`config.mk`:
```
export PLATFORM = ihp-sg13g2
export DESIGN_NAME = dma_write_sequencer_flat
export DESIGN_NICKNAME = d
export VERILOG_FILES = /design/src/rtl/dma_write_sequencer_pkg.sv /design/src/rtl/dma_write_sequencer_if.sv /design/src/rtl/dma_write_sequencer.sv /design/src/flat_wrapper.sv
export SDC_FILE = /design/constraint.sdc
export NUM_CORES = 1
export LEC_CHECK = 0
export BUFFER_PORTS_ARGS = -buffer_cell sg13g2_buf_4
export CAP_MARGIN = 20
export CELL_PAD_IN_SITES_DETAIL_PLACEMENT = 1
export CELL_PAD_IN_SITES_GLOBAL_PLACEMENT = 1
export CORE_AREA = 18 18 195 198
export CTS_CLUSTER_DIAMETER = 100
export DETAILED_ROUTE_END_ITERATION = 8
export DIE_AREA = 0 0 213 216
export HOLD_SLACK_MARGIN = 0.05
export PLACE_DENSITY_LB_ADDON = 0.1
export SYNTH_ARGS = -nofsm -noshare
export SYNTH_HDL_FRONTEND = slang
export SYNTH_SLANG_ARGS = --single-unit
```
`constraint.sdc`:
```
create_clock -name clk_in -period 1.7 [get_ports clk_in]
set_input_delay 0.255 -clock clk_in [delete_from_list [all_inputs] [get_ports clk_in]]
set_output_delay 0.255 -clock clk_in [all_outputs]
set_load 0.05 [all_outputs]
```
`src/rtl/dma_write_sequencer_pkg.sv`:
```
// Shared constants, register indices and FSM states
// for the upstream DMA write sequencer.
package dma_pkg;

    localparam int QW_PER_TLP = 16;
    localparam int DATA_OFFSET = 64;
    localparam int CNT_W = 16;
    localparam int BEAT_W = $clog2(QW_PER_TLP);
    localparam int LEN_W = 10;

    localparam logic [63:0] TOKEN = 64'hCAFEF00DC0DEFACE;

    localparam logic DMABASE_IDX = 1'b0;
    localparam logic DMACTRL_IDX = 1'b1;

    localparam logic [LEN_W-1:0] DATA_LEN_DW = LEN_W'(2 * QW_PER_TLP);
    localparam logic [LEN_W-1:0] TOKEN_LEN_DW = LEN_W'(2);

    typedef enum logic [2:0] {
        IDLE,
        DREQ,
        DBEAT,
        TREQ,
        TBEAT
    } state_t;

endpackage

```
`src/rtl/dma_write_sequencer_if.sv`:
```
// TX-path bundle between the sequencer and the
// arbiter it shares with the completion generator.
interface dma_write_sequencer_if;
    import dma_pkg::*;

    logic             tx_req;
    logic             tx_gnt;
    logic [31:0]      tx_addr;
    logic [LEN_W-1:0] tx_len_dw;
    logic [63:0]      tx_data;
    logic             tx_valid;
    logic             tx_ready;
    logic             tx_sop;
    logic             tx_eop;

    modport master (
        output tx_req, tx_addr, tx_len_dw, tx_data,
        output tx_valid, tx_sop, tx_eop,
        input  tx_gnt, tx_ready
    );

    modport slave (
        input  tx_req, tx_addr, tx_len_dw, tx_data,
        input  tx_valid, tx_sop, tx_eop,
        output tx_gnt, tx_ready
    );

endinterface

```
`src/rtl/dma_write_sequencer.sv`:
```
// Issues DMACTRL x 128-byte write TLPs from the source
// FIFO, then a completion-token write at DMABASE.
module dma_write_sequencer
    import dma_pkg::*;
(
    input  logic                  clk_in,
    input  logic                  rstn,
    input  logic                  reg_wr,
    input  logic                  reg_idx,
    input  logic [31:0]           reg_data,
    input  logic [63:0]           src_data,
    input  logic [7:0]            src_level,
    output logic                  src_rd,
    dma_write_sequencer_if.master tx,
    output logic                  busy,
    output logic [31:0]           done_cnt,
    output logic                  err_busy_wr
);

    state_t state, state_nxt;

    logic [31:0]      base_q;
    logic [31:0]      addr_q;
    logic [CNT_W-1:0] remaining_q;
    logic [BEAT_W-1:0] beat_q;

    logic start;
    logic accept;
    logic last_beat;
    logic have_data;

    assign busy = (state != IDLE);
    assign start = reg_wr && !busy
                && (reg_idx == DMACTRL_IDX)
                && (reg_data[CNT_W-1:0] != '0);
    assign accept = tx.tx_valid && tx.tx_ready;
    assign last_beat = (beat_q == BEAT_W'(QW_PER_TLP - 1));
    // Only request once a whole TLP body is buffered.
    assign have_data = (src_level >= 8'(QW_PER_TLP));

    always_ff @(posedge clk_in or negedge rstn) begin
        if (!rstn) begin
            state <= IDLE;
        end else begin
            state <= state_nxt;
        end
    end

    always_ff @(posedge clk_in or negedge rstn) begin
        if (!rstn) begin
            base_q      <= '0;
            addr_q      <= '0;
            remaining_q <= '0;
            beat_q      <= '0;
            done_cnt    <= '0;
            err_busy_wr <= 1'b0;
        end else begin
            if (reg_wr && busy) begin
                err_busy_wr <= 1'b1;
            end
            if (reg_wr && !busy && (reg_idx == DMABASE_IDX)) begin
                base_q <= {reg_data[31:3], 3'b000};
            end
            if (start) begin
                addr_q      <= base_q + 32'(DATA_OFFSET);
                remaining_q <= reg_data[CNT_W-1:0];
                beat_q      <= '0;
            end
            if ((state == DBEAT) && accept) begin
                if (last_beat) begin
                    beat_q      <= '0;
                    addr_q      <= addr_q + 32'(8 * QW_PER_TLP);
                    remaining_q <= remaining_q - CNT_W'(1);
                end else begin
                    beat_q <= beat_q + BEAT_W'(1);
                end
            end
            if ((state == TBEAT) && accept) begin
                done_cnt <= done_cnt + 32'd1;
            end
        end
    end

    always_comb begin
        state_nxt    = state;
        tx.tx_req    = 1'b0;
        tx.tx_addr   = '0;
        tx.tx_len_dw = '0;
        tx.tx_data   = '0;
        tx.tx_valid  = 1'b0;
        tx.tx_sop    = 1'b0;
        tx.tx_eop    = 1'b0;
        src_rd       = 1'b0;
        unique case (state)
            IDLE: begin
                if (start) begin
                    state_nxt = DREQ;
                end
            end
            DREQ: begin
                tx.tx_req    = have_data;
                tx.tx_addr   = addr_q;
                tx.tx_len_dw = DATA_LEN_DW;
                if (have_data && tx.tx_gnt) begin
                    state_nxt = DBEAT;
                end
            end
            DBEAT: begin
                tx.tx_valid  = 1'b1;
                tx.tx_addr   = addr_q;
                tx.tx_len_dw = DATA_LEN_DW;
                tx.tx_data   = src_data;
                tx.tx_sop    = (beat_q == '0);
                tx.tx_eop    = last_beat;
                src_rd       = tx.tx_ready;
                if (tx.tx_ready && last_beat) begin
                    if (remaining_q == CNT_W'(1)) begin
                        state_nxt = TREQ;
                    end else begin
                        state_nxt = DREQ;
                    end
                end
            end
            TREQ: begin
                tx.tx_req    = 1'b1;
                tx.tx_addr   = base_q;
                tx.tx_len_dw = TOKEN_LEN_DW;
                if (tx.tx_gnt) begin
                    state_nxt = TBEAT;
                end
            end
            TBEAT: begin
                tx.tx_valid  = 1'b1;
                tx.tx_addr   = base_q;
                tx.tx_len_dw = TOKEN_LEN_DW;
                tx.tx_data   = TOKEN;
                tx.tx_sop    = 1'b1;
                tx.tx_eop    = 1'b1;
                if (tx.tx_ready) begin
                    state_nxt = IDLE;
                end
            end
            default: begin
                state_nxt = IDLE;
            end
        endcase
    end

endmodule

```
`src/flat_wrapper.sv`:
```
// flat-port wrapper written by rule: the top's interface ports become plain ports
module dma_write_sequencer_flat import dma_pkg::*;
  (clk_in, rstn, reg_wr, reg_idx, reg_data, src_data, src_level, src_rd, busy, done_cnt, err_busy_wr, tx_tx_req, tx_tx_addr, tx_tx_len_dw, tx_tx_data, tx_tx_valid, tx_tx_sop, tx_tx_eop, tx_tx_gnt, tx_tx_ready);
  dma_write_sequencer_if tx_i ();
  input  logic clk_in;
  input  logic rstn;
  input  logic reg_wr;
  input  logic reg_idx;
  input  logic [31:0] reg_data;
  input  logic [63:0] src_data;
  input  logic [7:0] src_level;
  output logic src_rd;
  output logic busy;
  output logic [31:0] done_cnt;
  output logic err_busy_wr;
  output wire logic [$bits(tx_i.tx_req)-1:0] tx_tx_req;
  output wire logic [$bits(tx_i.tx_addr)-1:0] tx_tx_addr;
  output wire logic [$bits(tx_i.tx_len_dw)-1:0] tx_tx_len_dw;
  output wire logic [$bits(tx_i.tx_data)-1:0] tx_tx_data;
  output wire logic [$bits(tx_i.tx_valid)-1:0] tx_tx_valid;
  output wire logic [$bits(tx_i.tx_sop)-1:0] tx_tx_sop;
  output wire logic [$bits(tx_i.tx_eop)-1:0] tx_tx_eop;
  input wire logic [$bits(tx_i.tx_gnt)-1:0] tx_tx_gnt;
  input wire logic [$bits(tx_i.tx_ready)-1:0] tx_tx_ready;
  assign tx_tx_req = tx_i.tx_req;
  assign tx_tx_addr = tx_i.tx_addr;
  assign tx_tx_len_dw = tx_i.tx_len_dw;
  assign tx_tx_data = tx_i.tx_data;
  assign tx_tx_valid = tx_i.tx_valid;
  assign tx_tx_sop = tx_i.tx_sop;
  assign tx_tx_eop = tx_i.tx_eop;
  assign tx_i.tx_gnt = tx_tx_gnt;
  assign tx_i.tx_ready = tx_tx_ready;
  dma_write_sequencer u_core (.clk_in(clk_in), .rstn(rstn), .reg_wr(reg_wr), .reg_idx(reg_idx), .reg_data(reg_data), .src_data(src_data), .src_level(src_level), .src_rd(src_rd), .tx(tx_i), .busy(busy), .done_cnt(done_cnt), .err_busy_wr(err_busy_wr));
endmodule
```
After elaboration in Yosys (flattened, before gate mapping)
Cells that the tools add are included.
{"block": "word_totals", "output_inout_bits": 145, "elab_cells": 69, "register_bits": 117}
{"block": "classes", "n_lt_le_gt_ge": 1, "bitwise_logic": 1, "n_reduce_logical": 20, "muxes": 24, "add_sub_neg": 5, "n_eq_ne": 11}
{"cell": "$pmux 64 s2", "count": 1}
{"cell": "$mux 32", "count": 3}
{"cell": "$pmux 32 s2", "count": 1}
{"cell": "$mux 16", "count": 3}
{"cell": "$add 32x1->32 const B", "count": 1}
{"cell": "$add 32x7->32 const B", "count": 1}
{"cell": "$add 32x8->32 const B", "count": 1}
{"cell": "$eq 16x1->1 const B", "count": 1}
{"cell": "$reduce_bool 16->1", "count": 1}
{"cell": "$sub 16x1->16 const B", "count": 1}
{"cell": "$mux 3", "count": 5}
{"cell": "$pmux 3 s5", "count": 1}
{"cell": "$mux 4", "count": 3}
{"cell": "$pmux 6 s2", "count": 1}
{"cell": "$logic_and 1x1->1", "count": 10}
{"cell": "$ge 8x5->1 const B", "count": 1}
{"cell": "$eq 3x2->1 const B", "count": 2}
{"cell": "$ne 2x2->1 const B", "count": 3}
{"cell": "$pmux 1 s2", "count": 3}
{"cell": "$reduce_or 2->1", "count": 3}
{"cell": "$reduce_and 5->1", "count": 1}
{"cell": "$add 4x1->4 const B", "count": 1}
{"cell": "$eq 4x4->1 const B", "count": 1}
{"cell": "$logic_not 4->1", "count": 1}
{"cell": "other kinds (10)", "count": 12}

Logic depth before layout (Yosys ltp)
Gate-level depths: netlist (run 1).
{"block": "logic_depth", "depth_word": 8, "ltp_mapped": 10, "depth_no_buf": 6}

Least setup slack after synthesis (run 1)
No wires, ideal clock.
{"block": "synth_path", "path_kind": "register to register", "start": "reg u_core.done_cnt[0]", "end": "reg u_core.done_cnt[26]", "path_buffers": 0, "period_less_slack_ps": 1575, "path_stages_with_launch": 7, "path_slack_ps": 125, "arrival_time_ps": 1446, "required_time_ps": 1570, "setup_time_ps": 130, "path_cell_list": "dfrbpq_1 > nand3_1 > nor4_2 > nand4_1 > nor3_2 > nand4_1 > xnor2_1"}
{"block": "synth_between", "elab_chain_cells": 1}
{"element": "from (decl)", "line": "dma_write_sequencer.sv:16", "rtl": "output logic [31:0] done_cnt,"}
{"element": "from (signal assigned)", "line": "dma_write_sequencer.sv:79", "rtl": "done_cnt <= done_cnt + 32'd1;"}
{"element": "$add 32x1->32", "line": "dma_write_sequencer.sv:79"}
Every way passes these cells.
A chain may end at the register's enable or synchronous reset.

Worst setup path in the final report (run 1)
{"block": "layout_path", "start": "reg u_core.state[1]", "end": "out tx_tx_addr[30]"}
{"block": "layout_between", "elab_chain_cells": 3, "elab_cells_between_ends": 7, "cone_classes": "4 x eq/ne; 1 x mux; 2 x reduce/logical"}
{"element": "from (decl)", "line": "dma_write_sequencer.sv:20", "rtl": "state_t state, state_nxt;"}
{"element": "from (signal assigned)", "line": "dma_write_sequencer.sv:45", "rtl": "state <= state_nxt;"}
{"element": "$eq 3x1->1, or another cell as far along", "line": "dma_write_sequencer.sv:94", "rtl": "unique case (state)"}
{"element": "$reduce_or 2->1 (no line)"}
{"element": "$pmux 32 s2 (*)", "line": "dma_write_sequencer.sv:94"}
{"element": "to (decl)", "line": "flat_wrapper.sv:17", "rtl": "output wire logic [$bits(tx_i.tx_addr)-1:0] tx_tx_addr;"}
Every way passes the cells marked *; elsewhere a longest branch is shown, timed or not.

==> results of run 1 <==
==> cells in the final DEF (no fill, tap or decap), types with 3 or more instances in the layout <==
cell,synthesis,layout
a21o_1,43,42
a21oi_1,25,25
a221oi_1,6,6
a22oi_1,40,40
and2_1,45,44
and3_1,5,5
and4_1,9,9
buf_1,60,67
buf_16,0,16
buf_2,8,19
buf_4,1,253
buf_8,1,46
dfrbpq_1,117,116
inv_1,56,67
mux2_1,33,33
nand2_1,61,61
nand2b_1,5,5
nand3_1,43,43
nand3b_1,4,4
nand4_1,24,24
nor2_1,33,30
nor2_2,1,4
nor2b_1,5,4
nor3_1,17,17
nor3_2,4,4
nor4_1,12,11
nor4_2,3,4
o21ai_1,40,40
or2_1,3,3
or4_1,3,3
tielo,1,8
xnor2_1,45,45
xor2_1,16,16
==> per-layer routing <==
metal | GRT usage | routed length (um)
Metal2 | 0.249 | 18800
Metal3 | 0.166 | 16800
Metal4 | 0.00103 | 687
Metal5 | 0 | 0
==> registers in the layout (all words and copies together) (netlist names) <==
signal              flops
u_core.remaining_q     16
u_core.base_q          29
u_core.state            3
u_core.addr_q          32
u_core.err_busy_wr      1
u_core.beat_q           4
u_core.done_cnt        32
==> synthesized netlist by cell type (9+ instances only) <==
| library cell | n | area, um^2 |
|---|---|---|
| nor3_1 | 17 | 154 |
| mux2_1 | 33 | 599 |
| dfrbpq_1 | 117 | 5730 |
| a21oi_1 | 25 | 227 |
| buf_1 | 60 | 435 |
| o21ai_1 | 40 | 363 |
| a21o_1 | 43 | 546 |
| nor2_1 | 33 | 240 |
| and2_1 | 45 | 408 |
| nand4_1 | 24 | 261 |
| and4_1 | 9 | 131 |
| a22oi_1 | 40 | 434 |
| xor2_1 | 16 | 232 |
| xnor2_1 | 45 | 653 |
| nand2_1 | 61 | 443 |
| nand3_1 | 43 | 390 |
| inv_1 | 56 | 305 |
| nor4_1 | 12 | 131 |
==> worst max-delay path, delay by kind of cell, from the launching register on <==
kind,cells,cell delay [ns]
buffers and inverters,5,0.53
AOI/OAI and AO/OA,1,0.09
DFF,1,0.20
and+or+nand+nor,1,0.08
xor gates and xnor gates,1,0.10
==> path summary, 6_finish.rpt <==
check                                   endpoint  slack (ns)  cells past startpoint
min reg2reg                     u_core.addr_q[0]        0.28                      1
max                               tx_tx_addr[30]        0.09                      8
min                            u_core.base_q[29]        0.08                      2
max reg2reg                  u_core.done_cnt[24]        0.15                      7
max in group asynchronous  u_core.remaining_q[2]        1.03                      3
min in group asynchronous      u_core.base_q[18]        0.11                      1
==> area by class of cell <==
type / count / area, um^2 / area share
Multi-Input combinational cell: 527 / 5770 / 0.319
Clock inverter: 11 / 59.9 / 0.00331
Sequential cell: 117 / 5730 / 0.317
Tie cell: 8 / 58.1 / 0.00321
Clock buffer: 49 / 1500 / 0.0832
Inverter: 56 / 305 / 0.0169
Timing Repair Buffer: 352 / 4640 / 0.257
==> stage by stage <==
stage,instance area [um^2],utilization,hold WS (ns),worst slack [ns],total power (uW)
2_1_floorplan,12400,-,0.253,0.125,7350
3_3_place_gp,16200,0.517,0.266,0.101,8600
3_5_place_dp,16200,0.517,0.276,0.0858,8720
4_1_cts,17900,0.569,0.0597,0.00496,12700
5_1_grt,18100,0.576,0.0433,0.000311,13300
6_report,18100,0.576,0.0778,0.0893,12700
==> power by group through the flow <==
stage | Sequential [uW] | Combinational, uW | Clock, uW
after floorplan | 5190 | 2160 | 0
after global placement | 5400 | 3200 | 0
after detailed placement | 5440 | 3270 | 0
after CTS | 5420 | 3330 | 3940
after global routing | 5510 | 3650 | 4100
final | 5430 | 3410 | 3910
==> cell families after synthesis <==
group                  synth area share
AO/OA/AOI/OAI                     0.134
flip-flops                        0.465
XOR/XNOR                         0.0718
buffers and inverters            0.0690
AND/OR/NAND/NOR                   0.211
other                          0.000588
multiplexers                     0.0485
==> timing repair <==
item | 4_1_cts | 5_1_grt
pin swaps | 1 | 4
gates resized for setup | 25 | 28
setup endpoints to repair | 92 | 81
setup buffers | 0 | 5
==> flow_metrics.env, run 1 <==
export IMPL_tns_ns=0
export IMPL_cp_startpoint="u_core.state[1]"
export IMPL_antenna_cells=0
export IMPL_ys_types=34
export IMPL_clock_root_buffer="buf_8"
export IMPL_nets=1221
export IMPL_areaGrowthSynthToFinish_pct=46.5
export IMPL_vias=6762
export IMPL_violations="fanout limit"
export IMPL_crit_fanout=8
export IMPL_via_per_inst=6.04
export IMPL_ant_nets=0
export IMPL_place_inst=1055
export IMPL_switching_share=0.287
export IMPL_dr_pass1_iters=4
export IMPL_ys_warnings_count=1
export IMPL_wl_per_cell_um=32.4
export IMPL_worstPathCellList="buf_8 > xnor2_1 > nor2_2 > buf_4 > buf_2 > a22oi_1 > inv_1 > buf_4"
export IMPL_setup_viol=0
export IMPL_power_density_nw_per_um2=705
export IMPL_internal_power_uw=9090
export IMPL_p_seq_frac=0.426
export IMPL_drc=0
export IMPL_drive_gt1_frac=0.313
export IMPL_clock_path_buffers=3
export IMPL_grt_max_degree=17
export IMPL_die_area_um2=46000
export IMPL_gp_congestion=0.568
export IMPL_cts_tree="done"
export IMPL_clkTransAtPathRegs_ns=0.02
export IMPL_fp_dieW_um=213
export IMPL_cts_htree_levels=5
export IMPL_final_hold_viol_count=0
export IMPL_grt_pass1_vias=7094
export IMPL_slew_headroom=0.871
export IMPL_numCtsBuffers=49
export IMPL_synth_area_um2=12300
export IMPL_cp_slowest_cell="dfrbpq_2"
export IMPL_skew_ns=0.0101
export IMPL_fin_crit_sh=0.947
export IMPL_placement_rows=47
export IMPL_core_area_um2=31400
export IMPL_worst_ep_arrival_time_ns=1.36
export IMPL_tap_cell_count=0
export IMPL_initial_utilization=0.393
export IMPL_drtIter0Drc=338
export IMPL_slowest_delay_ns=0.20
export IMPL_leakagePower_uw=0.889
export IMPL_hp_class="in -> reg"
export IMPL_track_usage=0.102
export IMPL_synthFlopType="dfrbpq_1"
export IMPL_syn_inst=771
export IMPL_ys_seq_elements=117
export IMPL_cp_required_ns=1.44
export IMPL_worstSetupPathType="reg -> out"
export IMPL_place_hpwl_um=29600
export IMPL_num_io_pins=255
export IMPL_power_share_clock=0.307
export IMPL_cts_hold_buffers=0
export IMPL_insertion_delay_ns=0.37
export IMPL_maxCapViolations=0
export IMPL_cts_sinks=117
export IMPL_grt_pass1_wl_um=54100
export IMPL_final_min_clock_period_ns=1.61
export IMPL_timing_rr_start="u_core.done_cnt[14]"
export IMPL_clock_fmax_mhz=621
export IMPL_start_kind="flop"
export IMPL_ir_drop_mv=20.5
export IMPL_portBuffers=242
export IMPL_p_comb_frac=0.268
export IMPL_grt_overflow_total=0
export IMPL_crit_path_end_kind="output port"
export IMPL_rsz0062_at_grt="false"
export IMPL_worst_pin_slew_ns=0.323
export IMPL_maxSlewViolCount=0
export IMPL_min_from="reg_data[29]"
export IMPL_cp_common_cell="buf_4"
export IMPL_die_h_um=216
export IMPL_synth_yosys_seq_area_share=0.465
export IMPL_status="finished with violations"
export IMPL_final_cells=1120
export IMPL_fillers=2034
export IMPL_wirelength_um=36300
export IMPL_power_switching_uw=3650
export IMPL_synth_area_per_cell_um2=16.0
export IMPL_antenna_found_initial=0
export IMPL_fanout_violations=1
(Power assumes the default switching activity.)
==> run 2, diff against run 1 <==
Settings changed: PLACE_DENSITY set to 0.88, PLACE_DENSITY_LB_ADDON 0.1 to unset.
==> flow_metrics.env, run 2 (synthesized netlist as in run 1, its figures left out) <==
export IMPL_status="finished with violations"
export IMPL_violations="fanout limit"
export IMPL_clock_root_buffer="buf_8"
export IMPL_cp_required_ns=1.44
export IMPL_cts_sinks=117
export IMPL_portBuffers=242
export IMPL_clock_path_buffers=3
export IMPL_final_hold_viol_count=0
export IMPL_antenna_cells=0
export IMPL_insertion_delay_ns=0.37
export IMPL_leakagePower_uw=0.875
export IMPL_grt_overflow_total=0
export IMPL_tns_ns=0
export IMPL_hp_class="in -> reg"
export IMPL_largestRegisters="u_core.addr_q: 32 flops, u_core.done_cnt: 32 flops, u_core.base_q: 29 flops"
export IMPL_crit_path_end_kind="output port"
export IMPL_gp_congestion=0.510
export IMPL_grt_pass1_vias=7090
export IMPL_cp_top_family="buffers and inverters"
export IMPL_areaGrowthSynthToFinish_pct=47.1
export IMPL_power_density_nw_per_um2=708
export IMPL_tap_cell_count=0
export IMPL_nets=1231
export IMPL_path_buf_inv=5
export IMPL_worstSetupPathType="reg -> out"
export IMPL_cts_htree_levels=5
export IMPL_fp_dieW_um=213
export IMPL_wirelength_um=36700
export IMPL_numCtsBuffers=49
export IMPL_cp_slowest_cell="a21o_2"
export IMPL_dr_pass1_iters=4
export IMPL_clkTransAtPathRegs_ns=0.02
export IMPL_drtIter0Drc=395
export IMPL_timing_rr_start="u_core.beat_q[1]"
export IMPL_start_kind="flop"
export IMPL_maxCapViolations=0
export IMPL_finish_utilization=0.578
export IMPL_routed_wl_metal4_um=666
export IMPL_ir_drop_mv=22.1
export IMPL_crit_fanout=8
export IMPL_grt_max_degree=17
export IMPL_grt_pass1_wl_um=54100
export IMPL_place_hpwl_um=28000
export IMPL_vias=6854
export IMPL_metal2Wirelength_um=20600
export IMPL_worst_pin_slew_ns=0.356
export IMPL_cp_startpoint="u_core.state[0]"
export IMPL_die_area_um2=46000
export IMPL_cp_common_cell="buf_8"
export IMPL_clock_fmax_mhz=605
export IMPL_wl_per_cell_um=32.4
export IMPL_layout_common_cells="buf_4, dfrbpq_1, buf_1, inv_1, nand2_1"
export IMPL_ant_nets=0
export IMPL_worstPathCellList="buf_8 > nor2b_2 > a21o_2 > buf_8 > buf_16 > a22oi_1 > inv_1 > buf_8"
export IMPL_fin_hold_ws_ns=0.0732
export IMPL_slew_headroom=0.858
export IMPL_final_common_cell="buf_4"
export IMPL_finalPower_uw=12800
export IMPL_drc=0
export IMPL_skew_ns=0.00475
export IMPL_dp_slack_ns=0.0606
export IMPL_placement_rows=47
export IMPL_die_h_um=216
export IMPL_setup_viol=0
export IMPL_drive_gt1_frac=0.310
export IMPL_antenna_found_initial=0
export IMPL_maxSlewViolCount=0
export IMPL_cts_tree="done"
export IMPL_initial_utilization=0.393
export IMPL_finalWorstSetupSlack_ns=0.0475
export IMPL_via_per_inst=6.07
export IMPL_worst_ep_arrival_time_ns=1.40
export IMPL_min_from="tx_tx_gnt"
export IMPL_track_usage=0.102
export IMPL_slowest_delay_ns=0.22
export IMPL_num_io_pins=255
export IMPL_core_area_um2=31400
export IMPL_rsz0062_at_grt="true"
export IMPL_fanout_violations=1
export IMPL_final_min_clock_period_ns=1.65
export IMPL_fin_crit_sh=0.972
export IMPL_wl_metal3_um=15400
==> run 2: worst register-to-register path: cells and delay by family, from the launching register on <==
family | cells | stage delay (ns)
AND/OR/NAND/NOR | 4 | 0.84
buffers and inverters | 1 | 0.15
flip-flops | 1 | 0.24
XOR/XNOR | 1 | 0.14
AO/OA/AOI/OAI | 1 | 0.09
==> run 2: timing repair <==
action | in CTS | in global routing
gates resized for setup | 22 | 23
endpoints found under the hold margin | 0 | 1
pin swaps | 1 | 10
setup buffers | 4 | 20
hold buffers | 0 | 1
setup endpoints to repair | 88 | 105
==> run 2: layout make-up <==
type,instances,area [um^2]
Clock buffer,49,1500
Fill cell,2051,13200
Tie cell,8,58.1
Inverter,56,305
Timing Repair Buffer,362,4710
Multi-Input combinational cell,527,5770
Clock inverter,11,59.9
Sequential cell,117,5740
==> run 2: routing by layer <==
metal / track usage / vias up / share of wire
Metal1: - / 3472 / -
Metal2: 0.262 / 3263 / 0.56
Metal3: 0.156 / 117 / 0.42
Metal4: 0.00226 / 2 / 0.018
Metal5: 0 / - / 0.00011
==> run 2: power breakdown <==
part / internal, uW / switching (uW) / total, uW
combinational: 1510 / 1950 / 3460
sequential: 4810 / 627 / 5430
clock: 2800 / 1150 / 3950
==> run 2: path summary, 6_finish.rpt <==
| kind | slack [ns] | cells after the start | to |
|---|---|---|---|
| worst max-delay path | 0.05 | 8 | tx_tx_addr[25] |
| worst min-delay path | 0.07 | 3 | u_core.state[2] |
| worst max register to register | 0.10 | 7 | u_core.addr_q[22] |
| worst min register to register | 0.27 | 1 | u_core.addr_q[0] |
| max in group asynchronous | 1.03 | 3 | u_core.remaining_q[4] |
| min in group asynchronous | 0.24 | 2 | u_core.addr_q[3] |
==> run 2: per-stage QoR <==
stage / instance area, um^2 / instances
floorplan: 12400 / 778
global placement: 16100 / 1045
detailed placement: 16100 / 1045
CTS: 17800 / 1109
global route: 18100 / 1130
finish: 18100 / 1130
==> run 3, diff against run 2 <==
Settings changed: CORE_AREA 18 18 195 198 to 18 18 189 192, DIE_AREA 0 0 213 216 to 0 0 207 210, PLACE_DENSITY 0.88 to 0.93.
Clock period 1.7 ns to 1.96 ns, I/O delays scaled along.
==> flow_metrics.env, run 3 (synthesized netlist as in run 1, its figures left out) <==
export IMPL_status="finished with violations"
export IMPL_violations="fanout limit"
export IMPL_slew_headroom=0.855
export IMPL_skew_ns=0.00947
export IMPL_cts_sinks=117
export IMPL_portBuffers=242
export IMPL_drc=0
export IMPL_core_area_um2=29000
export IMPL_layout_common_cells="buf_4, dfrbpq_1, buf_1, inv_1, nand2_1"
export IMPL_reg2reg_depth=7
export IMPL_ant_nets=0
export IMPL_num_io_pins=255
export IMPL_grt_max_degree=17
export IMPL_timing_rr_start="u_core.beat_q[0]"
export IMPL_cts_tree="done"
export IMPL_tap_cell_count=0
export IMPL_fp_dieW_um=207
export IMPL_dr_pass1_iters=4
export IMPL_metal2Wirelength_um=20500
export IMPL_routed_wl_metal4_um=1150
export IMPL_grt_pass1_wl_um=54800
export IMPL_wl_metal3_um=15200
export IMPL_cp_required_ns=1.67
export IMPL_worstSetupPathType="reg -> out"
export IMPL_worst_pin_slew_ns=0.363
export IMPL_die_area_um2=43500
export IMPL_insertion_delay_ns=0.37
export IMPL_wirelength_um=36900
export IMPL_clkTransAtPathRegs_ns=0.02
export IMPL_vias=6818
export IMPL_wl_per_cell_um=33.5
export IMPL_antenna_found_initial=0
export IMPL_hold_path_cell_count=3
export IMPL_maxSlewViolCount=0
export IMPL_final_common_cell="buf_4"
export IMPL_fin_hold_ws_ns=0.116
export IMPL_cts_hold_buffers=0
export IMPL_setup_viol=0
export IMPL_die_h_um=210
export IMPL_tns_ns=0
export IMPL_largestRegisters="u_core.addr_q: 32 flops, u_core.done_cnt: 32 flops, u_core.base_q: 29 flops"
export IMPL_place_hpwl_um=28300
export IMPL_nets=1203
export IMPL_drive_gt1_frac=0.291
export IMPL_worst_ep_arrival_time_ns=1.54
export IMPL_clock_path_buffers=3
export IMPL_hp_class="in -> reg"
export IMPL_grt_overflow_total=0
export IMPL_crit_fanout=8
export IMPL_track_usage=0.111
export IMPL_power_density_nw_per_um2=622
export IMPL_start_kind="flop"
export IMPL_rsz0062_at_grt="false"
export IMPL_crit_path_end_kind="output port"
export IMPL_via_per_inst=6.19
export IMPL_clock_root_buffer="buf_8"
export IMPL_initial_utilization=0.426
export IMPL_maxCapViolations=0
export IMPL_ir_drop_mv=6.52
export IMPL_antenna_cells=0
export IMPL_final_hold_viol_count=0
export IMPL_reg2reg_slack_ns=0.22
export IMPL_areaGrowthSynthToFinish_pct=43.0
export IMPL_fin_crit_sh=0.937
export IMPL_cts_htree_levels=5
export IMPL_fanout_violations=1
export IMPL_grt_pass1_vias=6916
export IMPL_min_from="tx_tx_gnt"
export IMPL_drtIter0Drc=381
export IMPL_gp_congestion=0.495
export IMPL_leakagePower_uw=0.751
export IMPL_final_min_clock_period_ns=1.84
export IMPL_numCtsBuffers=49
export IMPL_worstHoldEndpoint="u_core.state[2]"
export IMPL_placement_rows=45
export IMPL_worstReg2RegEnd="u_core.addr_q[15]"
export IMPL_clock_fmax_mhz=545
export IMPL_cp_startpoint="u_core.state[1]"
## run 3: metrics by stage
step | setup slack, ns | total power, uW | cells | instance area (um^2) | utilization
floorplan | 0.385 | 6370 | 778 | 12400 | -
global placement | 0.271 | 7400 | 1039 | 16000 | 0.553
detailed placement | 0.198 | 7510 | 1039 | 16000 | 0.553
CTS | 0.00526 | 11000 | 1099 | 17600 | 0.607
global route | 0.0114 | 11400 | 1102 | 17600 | 0.609
finish | 0.124 | 11000 | 1102 | 17600 | 0.609
## run 3: routing by layer
metal	GRT usage	part of all wire	vias up
Metal1	-	-	3399
Metal3	0.161	0.41	165
Metal5	0	0	-
Metal2	0.293	0.56	3254
Metal4	0.00359	0.031	0
## run 3: power breakdown
part           switching [uW]  internal, uW
Sequential                567          4170
Clock                     997          2430
Combinational            1640          1170
## run 3: worst max-delay path by stage
stage | to | slack, ns | cells past startpoint
final | tx_tx_data[62] | 0.12 | 6
after global routing | tx_tx_data[62] | 0.01 | 6
after CTS | tx_tx_data[62] | 0.005 | 6
after detailed placement | u_core.done_cnt[31] | 0.20 | 8
after global placement | u_core.addr_q[12] | 0.27 | 9
after floorplan | u_core.done_cnt[26] | 0.38 | 6
## run 3: area by class of cell
cell class                      instances  area, um^2
Clock buffer                           49        1500
Clock inverter                         11        59.9
Fill cell                            1867       11300
Inverter                               56         305
Multi-Input combinational cell        527        5750
Sequential cell                       117        5740
Tie cell                                8        58.1
Timing Repair Buffer                  334        4230
## run 3: critical path: stages, from the launching register on
cell      delay [ns]
dfrbpq_1        0.26
buf_2           0.16
and2_1          0.15
buf_2           0.15
buf_1           0.16
a21o_1          0.16
buf_4           0.14
## run 3: timing repair
| item | 4_1_cts | 5_1_grt |
|---|---|---|
| setup endpoints to repair | 29 | 65 |
| endpoints found under the hold margin | 0 | 0 |
| setup buffers | 0 | 3 |
| resized for setup | 5 | 11 |
